**src/rtl/load_store_unit.sv**
```systemverilog
// load_store_unit
//   Data-bus access stage used by the control unit during execute. Converts
//   the load/store strobes, f3 and the ALU address into one word-aligned,
//   byte-enabled req/ack bus transaction, holds stall until it completes and
//   returns sign/zero-extended load data that stays stable through write-back.
//
//   Optional feature macro: LSU_MISALIGN_TRAP_EN
//     defined   : misaligned H/HU/SH (addr[0]) and W/SW (addr[1:0]) accesses
//                 raise access_fault and never reach the bus.
//     undefined : H ignores addr[0], W ignores addr[1:0] (aligned-down access).
//
// Parameters
//   TIMEOUT_CYCLES : BUSY cycles without mem_ack before abort (0 = never).
//
// Ports
//   clk, rst        : clock, asynchronous active-low reset
//   exec, re, we    : execute state, load strobe, store strobe
//   f3              : width/sign (0 B, 1 H, 2 W, 4 BU, 5 HU)
//   addr, wdata     : byte address, store data
//   stall           : hold the control unit
//   rdata           : extended load result (held until next load completes)
//   access_fault    : one-cycle pulse for an illegal access
//   bus_error       : one-cycle pulse on timeout
//   mem_req/mem_we/mem_addr/mem_be/mem_wdata : bus request side
//   mem_ack/mem_rdata                         : bus response side
module load_store_unit #(
    parameter int unsigned TIMEOUT_CYCLES = 0
) (
    input  logic        clk,
    input  logic        rst,
    input  logic        exec,
    input  logic        re,
    input  logic        we,
    input  logic [2:0]  f3,
    input  logic [31:0] addr,
    input  logic [31:0] wdata,
    output logic        stall,
    output logic [31:0] rdata,
    output logic        access_fault,
    output logic        bus_error,
    output logic        mem_req,
    output logic        mem_we,
    output logic [31:0] mem_addr,
    output logic [3:0]  mem_be,
    output logic [31:0] mem_wdata,
    input  logic        mem_ack,
    input  logic [31:0] mem_rdata
);

    typedef enum logic [1:0] {IDLE, BUSY, DONE} state_t;

    localparam logic [31:0] TMO_LAST = (TIMEOUT_CYCLES == 0) ? 32'd0 : 32'(TIMEOUT_CYCLES - 1);

    state_t      state, state_nxt;
    logic        starting;
    logic        legal;
    logic        misaligned;
    logic        tmo_hit;
    logic [1:0]  lane_off;
    logic [1:0]  off_q;
    logic [2:0]  f3_q;
    logic        load_q;
    logic [31:0] tmo_cnt;

    // f3/strobe legality, independent of alignment.
    function automatic logic f3_ok(input logic r, input logic w, input logic [2:0] f);
        logic ok;
        if (r && w)
            ok = 1'b0;
        else if (w)
            ok = (f <= 3'd2);
        else
            ok = (f != 3'd3) && (f != 3'd6) && (f != 3'd7);
        return ok;
    endfunction

    function automatic logic [3:0] lane_be(input logic [1:0] size, input logic [1:0] a);
        logic [3:0] be;
        case (size)
            2'd0:    be = 4'b0001 << a;
            2'd1:    be = a[1] ? 4'b1100 : 4'b0011;
            default: be = 4'b1111;
        endcase
        return be;
    endfunction

    function automatic logic [31:0] lane_data(input logic [1:0] size, input logic [31:0] d);
        logic [31:0] r;
        case (size)
            2'd0:    r = {4{d[7:0]}};
            2'd1:    r = {2{d[15:0]}};
            default: r = d;
        endcase
        return r;
    endfunction

    // Bring the addressed lane down to bit 0, then extend by f3[2] (1 = zero).
    function automatic logic [31:0] extend_load(input logic [31:0] word,
                                                input logic [1:0]  off,
                                                input logic [2:0]  f);
        logic [31:0]        sh;
        logic signed [31:0] ext;
        sh = word >> {off, 3'b000};
        case (f[1:0])
            2'd0:    ext = f[2] ? $signed({24'd0, sh[7:0]})  : 32'($signed(sh[7:0]));
            2'd1:    ext = f[2] ? $signed({16'd0, sh[15:0]}) : 32'($signed(sh[15:0]));
            default: ext = $signed(sh);
        endcase
        return $unsigned(ext);
    endfunction

`ifdef LSU_MISALIGN_TRAP_EN
    assign misaligned = ((f3[1:0] == 2'd1) && addr[0]) ||
                        ((f3[1:0] == 2'd2) && (addr[1:0] != 2'd0));
`else
    assign misaligned = 1'b0;
`endif

    assign mem_req = (state == BUSY);

    always_comb begin
        starting  = (state == IDLE) && exec && (re || we);
        legal     = f3_ok(re, we, f3) && !misaligned;
        tmo_hit   = (TIMEOUT_CYCLES != 0) && (tmo_cnt == TMO_LAST);
        // Aligned-down byte offset of the accessed lane.
        case (f3[1:0])
            2'd0:    lane_off = addr[1:0];
            2'd1:    lane_off = {addr[1], 1'b0};
            default: lane_off = 2'd0;
        endcase
        state_nxt = state;
        case (state)
            IDLE:    if (starting) state_nxt = legal ? BUSY : DONE;
            BUSY:    if (mem_ack || tmo_hit) state_nxt = DONE;
            DONE:    state_nxt = IDLE;
            default: state_nxt = IDLE;
        endcase
        // Gated by rst so an asynchronous reset releases the control unit at once.
        stall = rst && (starting || (state == BUSY));
    end

    always_ff @(posedge clk or negedge rst) begin
        if (!rst)
            state <= IDLE;
        else
            state <= state_nxt;
    end

    // ---- request capture (IDLE) / completion (BUSY) ----
    always_ff @(posedge clk or negedge rst) begin
        if (!rst) begin
            rdata        <= '0;
            access_fault <= 1'b0;
            bus_error    <= 1'b0;
            mem_we       <= 1'b0;
            mem_addr     <= '0;
            mem_be       <= '0;
            mem_wdata    <= '0;
            off_q        <= '0;
            f3_q         <= '0;
            load_q       <= 1'b0;
            tmo_cnt      <= '0;
        end else begin
            access_fault <= starting && !legal;
            // mem_ack takes priority over an expiring timeout.
            bus_error    <= (state == BUSY) && !mem_ack && tmo_hit;
            if (starting && legal) begin
                mem_addr  <= {addr[31:2], 2'b00};
                mem_be    <= lane_be(f3[1:0], addr[1:0]);
                mem_we    <= we;
                mem_wdata <= lane_data(f3[1:0], wdata);
                off_q     <= lane_off;
                f3_q      <= f3;
                load_q    <= re;
                tmo_cnt   <= '0;
            end else if (state == BUSY) begin
                tmo_cnt   <= tmo_cnt + 32'd1;
            end
            if ((state == BUSY) && mem_ack && load_q)
                rdata <= extend_load(mem_rdata, off_q, f3_q);
        end
    end

endmodule

```
**config.mk**
```make
export PLATFORM = ihp-sg13g2
export DESIGN_NAME = load_store_unit
export DESIGN_NICKNAME = d
export VERILOG_FILES = /design/src/rtl/load_store_unit.sv
export SDC_FILE = /design/constraint.sdc
export NUM_CORES = 1
export LEC_CHECK = 0
export BUFFER_PORTS_ARGS = -buffer_cell sg13g2_buf_1
export CORE_UTILIZATION = 55
export DETAILED_ROUTE_END_ITERATION = 8
export PLACE_DENSITY = 0.88
export SYNTH_ARGS = -nofsm -noshare
export SYNTH_HDL_FRONTEND = slang
export SYNTH_SLANG_ARGS = --single-unit
```
**constraint.sdc**
```tcl
create_clock -name clk -period 2.19 [get_ports clk]
set_input_delay 0.219 -clock clk [delete_from_list [all_inputs] [get_ports clk]]
set_output_delay 0.219 -clock clk [all_outputs]
set_load 0.05 [all_outputs]
```
==> impl_results.md, run 1 <==
* Post-synthesis simple-gate area fraction at 0.08943
* CTS buffer count at 17
* Vias in the first global route at 4452
* CTS tree: built
* Final Hold Fails at 0
* Fin crit share at 0.6320
* Synth Register Bits at ~110
* Global Route Usage Sum at 0.09894
* Io pins at 210
* Slew at the pin closest to its max-slew limit at between 0.2 and 0.3 ns
* Clk sinks at 108
* First-pass GRT wire length at 31.54 mm
* Antenna violations before repair at 0
* Cell variety after synth at 29
* Crit-path max cell delay at 0.33 ns
* Final Max Slew Viols at 0
* Place WS at 0.6817 ns
* Rows at 34
* DR vias/cell at 6.031
* DRT antenna net count at 0
* Cts repair resizes at 0
* DP Wirelength at 16.98 mm
* Xor and xnor area share after synthesis at 0
* Maximum clock rate at roughly 720 MHz
* Mux share of post-synthesis cell area at 0.2228
* Grt ovf at 0
* Synth area leader: dfrbpq_1
* Post-DR wirelength/cell at 30.02 um
* Area of the core region at 0.01690 mm2
* Hold crit path type: in2reg
* WP data arrival at ~1.6 ns
* Worst-Skew Late Latency at 0.34 ns
* Post-synthesis compound-gate area fraction at 0.06442
* CP required at around 2.4 ns
* Max-fanout violation count at 1
* GPL Wtd Cong at 0.6094
* CP max-delay cell: or4_1
* Top cells by area, synth: dfrbpq_1 (55%), mux2_1 (22%), buf_16 (3.3%)
* Port bufs at 206
* Tmin final at around 1.4 ns
* Die W at 167.2 um
* Final setup fails at 0
* Critical path class: reg2reg
* Die Y at 167.2 um
* Layout fillers at 771
* Commonest non-fill, non-tap cell in the layout: buf_1
* Crit-path max FO at 7
* Mean area per synthesized cell at approximately 22 um2
* DRC Markers at 0
* Starting density of the core at 0.5690
* Via count at 4095
* Dominant synthesized flop cell: dfrbpq_1
* Min Hold Slack at 0.07160 ns
* Final worst-path setup slack at 0.8059 ns
* Leak pwr at 427.8 nW
* Synth Instances at 436
* DR iter-0 viols at 146
* Setup crit end kind: register
* Largest family of logic cells by synthesized area: multiplexers
* Die Area at 0.02797 mm2
* Area added between synthesis and finish at 17.30%
* Area of the multi-input gates at roughly 0.0036 mm2
* Post-Syn Area at 0.009618 mm2
* Final Instance Area at 0.01128 mm2
* Crit-path most repeated cell: buf_1
* Nets at 782
* CP Cell Sequence: nor2b_2, nand2_2, or4_1, buf_1, buf_1, nand2_1
* Worst slew margin at 0.8842
* CTS Hold Bufs at 0
* Share of cells above drive strength 1 at 0.03829
* RSZ-0062 raised after global routing: false
* H-tree Lvls at 4
* Outcome: finished with violations
* Ant diodes at 0
* TNS Setup at 0 ns
* Dpl cell area at 0.01087 mm2
* Worst-path clk slew at 0.04 ns
* Failing checks: fanout limit
* Max-cap violation count at 0
* DRT Pass-1 Iters at 4
* CP startpoint kind: register
* # Post-CTS Setup Buffers at 0
* Commonest non-fill, non-tap cells in the layout: buf_1 (252), mux2_1 (116), dfrbpq_1 (108), nand2_1 (31), a22oi_1 (26)
* Yosys warnings at 1
* Final wirelength at 20.38 mm
* Placed insts at 658
* Largest net degree at the start of global routing at 17
* Final Util at 0.6675
* N_taps at 0
* Sequential fraction of the synthesis area at 0.5501
* Post-synth top area share at 0.5501
* Total Power Consumption at 7.437 mW
* FF+latch area at 0.005291 mm2
* CTS Root Cell: buf_4
* Peak supply drop at 5.280 mV
* Clk buf depth at 2
* Pwr/cell area at 659.2 mW/mm2
* Setup Skew at ~0.0070 ns
* Non-filler cells, final at roughly 680
==> cells by family after synthesis <==
| kind of cell | after synthesis |
|---|---|
| flops | 108 |
| mux | 117 |
| compound gates | 62 |
| other cells | 1 |
| buf+inv | 49 |
| simple gates | 99 |
==> final timing paths <==
| path | cells past startpoint | startpoint | slack [ns] | endpoint |
|---|---|---|---|---|
| min in group asynchronous | 2 | rst | 0.31 | load_q$_DFFE_PN0P_ |
| hold / removal | 2 | addr[10] | 0.07 | mem_addr[10]$_DFFE_PN0P_ |
| setup / recovery | 6 | state[0]$_DFFE_PN0P_ | 0.81 | rdata[26]$_DFFE_PN0P_ |
| hold reg to reg | 2 | rdata[15]$_DFFE_PN0P_ | 0.30 | rdata[15]$_DFFE_PN0P_ |
| max in group asynchronous | 4 | rst | 1.27 | rdata[14]$_DFFE_PN0P_ |
| setup reg to reg | 6 | state[0]$_DFFE_PN0P_ | 0.81 | rdata[26]$_DFFE_PN0P_ |
==> state kept, by name, summed over array words and instances (netlist names) <==
register and cells:
mem_be 4, off_q 2, rdata 32, state 2
f3_q 3, mem_we 1, mem_addr 30, load_q 1
mem_wdata 32, access_fault 1
==> worst max-delay path, delay by kind of cell, from the launching register on <==
family / cells / cell delay [ns]
AND/OR/NAND/NOR: 4 / 0.76
buffers and inverters: 2 / 0.29
flip-flops: 1 / 0.21
==> area by class of cell <==
| class | count | area share |
|---|---|---|
| clock buffer | 17 | 0.03474 |
| timing repair buffer | 255 | 0.1645 |
| sequential | 108 | 0.4690 |
| clock inverter | 4 | 0.001930 |
| inverter | 14 | 0.006755 |
| tie | 3 | 0.001930 |
| multi-input combinational | 278 | 0.3212 |
==> where the power goes <==
| group | internal, mW | switching [mW] |
|---|---|---|
| registers | 3.66 | 0.277 |
| logic | 0.744 | 1.75 |
| clock network | 0.557 | 0.452 |
| total | 4.96 | 2.48 |
==> synthesized netlist by cell type, types with 11 or more instances <==
cell type,instances
a21oi_1,16
a22oi_1,26
and2_1,13
buf_2,12
dfrbpq_1,108
inv_1,14
mux2_1,116
nand2_1,31
nand3_1,14
nor2b_1,11
o21ai_1,18
==> per-layer routing <==
metal	wire length (um)	track usage	vias up	share of wire
Metal3	9039	0.1543	121	0.44
Metal1	-	-	2092	-
Metal4	623	0.001793	3	0.031
Metal2	10710	0.2510	1879	0.53
Metal5	5	0	-	0.00025
Power figures use the tool's default switching activity.
==> run 2, diff against run 1 <==
Settings changed: CORE_UTILIZATION 55 to 46, PLACE_DENSITY 0.88 to 0.78.
Clock period 2.19 ns to 1.19 ns, I/O delays scaled along.
==> impl_results.md, run 2 (synthesized netlist as in run 1, its figures left out) <==
* Outcome: finished with violations
* Failing checks: fanout limit
* Worst-path clk slew at roughly 0.03 ns
* TNS Setup at 0 ns
* Layout fillers at 989
* Hold crit path type: in2reg
* CTS Root Cell: buf_8
* Share of cells above drive strength 1 at 0.08078
* Max-fanout violation count at 1
* Global Route Usage Sum at 0.09034
* Final setup fails at 0
* Rows at 37
* CTS tree: built
* Crit-path max FO at 4
* Commonest non-fill, non-tap cell in the layout: buf_1
* Worst slew margin at 0.8734
* Maximum clock rate at 892.5 MHz
* Io pins at 210
* DRT Pass-1 Iters at 4
* DP Wirelength at 17.54 mm
* Min Hold Slack at 0.01684 ns
* Peak supply drop at 13.27 mV
* RSZ-0062 raised after global routing: false
* Clk sinks at 108
* H-tree Lvls at 4
* Final wirelength at 21.66 mm
* Post-DR wirelength/cell at 30.17 um
* Critical path class: reg2reg
* Starting density of the core at 0.4776
* Setup Skew at about 0.0038 ns
* Pwr/cell area at around 1200 mW/mm2
* First-pass GRT wire length at 32.36 mm
* Setup crit end kind: register
* Die Area at ~0.032 mm2
* Max-cap violation count at 0
* GPL Wtd Cong at 0.5932
* Worst-Skew Late Latency at 0.29 ns
* Area of the core region at 0.02014 mm2
* Antenna violations before repair at 0
* DRC Markers at 0
* Via count at slightly above 4000
* Commonest non-fill, non-tap cells in the layout: buf_1 (243), mux2_1 (116), dfrbpq_1 (107), nand2_1 (31), a22oi_1 (26)
* Slew at the pin closest to its max-slew limit at 0.3175 ns
* Final Hold Fails at 0
* Ant diodes at 0
* Tmin final at 1.120 ns
* CP required at 1.36 ns
* Clk buf depth at 2
* DRT antenna net count at 0
* Regs by FF count: mem_wdata: 32 flops, rdata: 32 flops, mem_addr: 30 flops
* Leak pwr at approximately 590 nW
* Die W at 179.6 um
* N_taps at 0
* Vias in the first global route at 4489
* Area added between synthesis and finish at 27.96%
* Largest net degree at the start of global routing at 17
* DR iter-0 viols at 215
* Fin crit share at 0.9415
* DR vias/cell at ~5.8
* WP data arrival at 1.29 ns
* Grt ovf at 0
* CP startpoint kind: register
* CTS buffer count at 17
* Die Y at between 150 and 200 um
* Final Max Slew Viols at 0
* Nets at 821
* Port bufs at 206
==> run 2: changes by cell type in the layout (fill, tap and decap cells not counted), moves of 3 or more <==
cell           change
buf_1              -9
buf_16            +16
buf_2             +16
buf_4              +3
buf_8              -6
dlygate4sd3_1     +19
==> run 2: critical path: stages, from the launching register on <==
cell and delay (ns):
dfrbpq_2 0.21, mux2_1 0.17, a221oi_1 0.18, or4_1 0.23, buf_2 0.14, nand2_1 0.06
==> run 2: cell type report <==
class                      instances  area [um2]  share of cell area
clock inverter                     4       21.77            0.001769
sequential                       108        5293              0.4300
clock buffer                      17       749.3             0.06089
multi-input combinational        278        3629              0.2949
timing repair buffer             294        2517              0.2045
inverter                          14       76.20            0.006192
tie                                3       21.77            0.001769
==> run 2: through the flow <==
| stage | instances | total power [mW] | cell area, um2 | utilization | worst slack [ns] |
|---|---|---|---|---|---|
| after floorplan | 438 | 10.70 | 9633 | - | 0.1409 |
| after global placement | 677 | 11.88 | 11180 | 0.5551 | 0.005854 |
| after detailed placement | 677 | 11.98 | 11180 | 0.5551 | -0.04689 |
| after CTS | 714 | 15.07 | 12200 | 0.6059 | 0.003322 |
| after global routing | 718 | 15.55 | 12310 | 0.6111 | 0.001880 |
| final | 718 | 15.00 | 12310 | 0.6111 | 0.06957 |
==> run 2: final timing paths <==
kind                            cells past startpoint                   from  slack [ns]                  endpoint
worst max register to register                      5    f3_q[0]$_DFFE_PN0P_        0.07     rdata[30]$_DFFE_PN0P_
worst max-delay path                                5    f3_q[0]$_DFFE_PN0P_        0.07     rdata[30]$_DFFE_PN0P_
worst min-delay path                                2                addr[4]        0.02   mem_addr[4]$_DFFE_PN0P_
worst min register to register                      2  rdata[15]$_DFFE_PN0P_        0.30     rdata[15]$_DFFE_PN0P_
max in group asynchronous                           4                    rst        0.59  mem_wdata[2]$_DFFE_PN0P_
min in group asynchronous                           2                    rst        0.20      rdata[2]$_DFFE_PN0P_
==> run 2: routing by layer <==
layer | vias to the layer above | GRT usage | routed length (um)
Metal1 | 2173 | - | -
Metal2 | 1894 | 0.2337 | 11820
Metal3 | 75 | 0.1370 | 9382
Metal4 | 0 | 0.0009818 | 461
Metal5 | - | 0 | 0
==> run 2: report_power, final <==
part | internal, mW | switching (mW) | total [mW]
sequential | 6.75 | 0.500 | 7.25
clock | 2.02 | 1.01 | 3.04
combinational | 1.47 | 3.24 | 4.71
==> run 2: what timing repair did <==
item	CTS	global route
setup buffers	1	0
hold buffers	15	4
hold endpoints to repair	15	4
resized for setup	0	11
pin swaps	1	2
endpoints found under the setup margin	1	16
==> run 3, diff against run 2 <==
Settings changed: CORE_UTILIZATION 46 to 51, PLACE_DENSITY 0.78 to 0.82.
Clock period 1.19 ns to 1.28 ns, I/O delays scaled along.
==> impl_results.md, run 3 (synthesized netlist as in run 1, its figures left out) <==
* Nets at 831
* Via count at 4352
* DRC Markers at 0
* First-pass GRT wire length at 33.14 mm
* Post-DR wirelength/cell at 30.76 um
* Power Internal at 8.577 mW
* Commonest non-fill, non-tap cells in the layout: buf_1 (248), mux2_1 (116), dfrbpq_1 (108), nand2_1 (31), dlygate4sd3_1 (31)
* CTS tree: built
* Area added between synthesis and finish at 25.07%
* CP max-delay cell: dfrbpq_1
* Crit-path most repeated cell: buf_1
* Setup crit end kind: register
* Total Power Consumption at 12.88 mW
* Starting density of the core at 0.5314
* Slew at the pin closest to its max-slew limit at 0.3270 ns
* Antenna violations before repair at 0
* Final Max Slew Viols at 0
* H-tree Lvls at 4
* Maximum clock rate at 835.4 MHz
* WP data arrival at 1.41 ns
* DRT Pass-1 Iters at 4
* Io pins at 210
* Fin crit share at 0.9352
* Combinational share of power at 0.341
* Hold crit path type: in2reg
* Worst-Skew Late Latency at 0.33 ns
* CP required at approximately 1.5 ns
* Max-fanout violation count at 1
* CTS Root Cell: buf_4
* Switching Power at 4.302 mW
* Final wirelength at roughly 22 mm
* Sequential power share at 0.523
* Final Util at 0.6647
* TNS Setup at 0 ns
* RSZ-0062 raised after global routing: false
* CTS buffer count at 17
* Peak supply drop at 12.49 mV
* Vias in the first global route at 4490
* Setup Skew at 0.004178 ns
* Global Route Usage Sum at 0.1006
* DR vias/cell at about 6.0
* Clock network fraction of total power at 0.135
* Final Hold Fails at 0
* Min Hold Slack at 0.02511 ns
* Die Area at 0.02970 mm2
* Crit-path max FO at 8
* Top Family by Delay on Critical Path: buffers and inverters
* Metal2 Routed Length at 11.89 mm
* Grt ovf at 0
* Port bufs at 206
* Ant diodes at 0
* Area of the core region at 0.01810 mm2
* Metal3 WL post-DR at 9.548 mm
* CP Cell Sequence: nor2b_2, nand2_2, buf_1, buf_1, buf_1, a22oi_1, nand2_1
* Share of cells above drive strength 1 at 0.06593
* Metal4 routed WL at 952 um
* Critical path class: reg2reg
* Hold Path Cell Cnt at 3
* Die W at 172.3 um
* Die Y at 172.3 um
* # Post-CTS Setup Buffers at 0
* Worst-path clk slew at around 0.040 ns
* Switch share at 0.3340
* Worst slew margin at 0.8696
* CP startpoint kind: register
* Reg2reg end: rdata[30]$_DFFE_PN0P_
* DR iter-0 viols at 285
* Regs by FF count: mem_wdata: 32 flops, rdata: 32 flops, mem_addr: 30 flops
* Failing checks: fanout limit
* Clk sinks at 108
* Hold endpoint: rdata[30]$_DFFE_PN0P_
* Outcome: finished with violations
* Clk buf depth at 2
* Largest net degree at the start of global routing at 17
* N_taps at 0
* Worst R2R Path Depth at 7
* Tmin final at 1.197 ns
* DP Wirelength at roughly 17 mm
* Critical hold path startpoint: mem_rdata[30]
* DRT antenna net count at 0
* Max-cap violation count at 0
* Bufs and invs on worst path at 3
* Commonest non-fill, non-tap cell in the layout: buf_1
* Pwr/cell area at between 1000 and 1500 mW/mm2
* Leak pwr at 472.1 nW
* Final setup fails at 0
* Crit-path max cell delay at around 0.22 ns
* Rows at 35
* R2R Path Start: state[0]$_DFFE_PN0P_
* R2r setup slk at 0.08 ns
* GPL Wtd Cong at about 0.59
-- run 3: cell count changes in the layout (fill, tap and decap cells not counted), sizes merged --
cell / delta
buf: -2
dlygate4sd3: +12
-- run 3: final cells by class --
class	instances	area [um2]
Clock buffer	17	391.9
Tie cell	3	21.77
Clock inverter	4	21.77
Inverter	14	76.20
Fill cell	816	6069
Multi-Input combinational cell	278	3623
Timing Repair Buffer	304	2604
Sequential cell	108	5291
-- run 3: what timing repair did --
item,CTS,global route
gates cloned,0,0
setup endpoints to repair,8,8
gates resized for setup,1,3
endpoints found under the hold margin,31,0
hold buffers,31,0
-- run 3: power groups by stage --
stage | combinational (mW) | sequential [mW] | clock (mW)
6_report | 4.40 | 6.74 | 1.74
5_1_grt | 4.64 | 6.83 | 1.91
4_1_cts | 4.41 | 6.74 | 1.77
3_5_place_dp | 4.35 | 6.78 | 0
3_3_place_gp | 4.27 | 6.75 | 0
2_1_floorplan | 1.31 | 8.63 | 0
-- run 3: through the flow --
| stage | std cells | worst slack [ns] | instance area [um2] |
|---|---|---|---|
| final | 728 | 0.08291 | 12030 |
| after detailed placement | 676 | -0.1527 | 11090 |
| after global routing | 728 | 0.001618 | 12030 |
| after global placement | 673 | 0.07801 | 11070 |
| after CTS | 728 | 0.03401 | 12010 |
| after floorplan | 438 | 0.2309 | 9633 |
-- run 3: worst reg2reg max path, stage delays in order (launching register included) --
cell,delay [ns]
dfrbpq_1,0.22
nor2b_2,0.20
nand2_2,0.07
buf_1,0.15
buf_1,0.18
buf_1,0.11
a22oi_1,0.09
nand2_1,0.06
-- run 3: how the worst max path moves through the flow --
stage | slack [ns] | end | cells past startpoint | startpoint
after detailed placement | -0.15 | mem_wdata[19]$_DFFE_PN0P_ | 8 | re
after floorplan | 0.23 | rdata[22]$_DFFE_PN0P_ | 8 | state[0]$_DFFE_PN0P_
final | 0.08 | rdata[30]$_DFFE_PN0P_ | 7 | state[0]$_DFFE_PN0P_
after global routing | 0.002 | rdata[30]$_DFFE_PN0P_ | 7 | state[0]$_DFFE_PN0P_
after CTS | 0.03 | mem_wdata[19]$_DFFE_PN0P_ | 6 | state[0]$_DFFE_PN0P_
after global placement | 0.08 | mem_addr[2]$_DFFE_PN0P_ | 7 | re
-- run 3: per-layer routing --
metal / share of wire / up-vias / global-route usage
Metal5: 0.00013 / - / 0
Metal4: 0.043 / 2 / 0.003834
Metal3: 0.43 / 155 / 0.1496
Metal2: 0.53 / 2002 / 0.2613
Metal1: - / 2193 / -
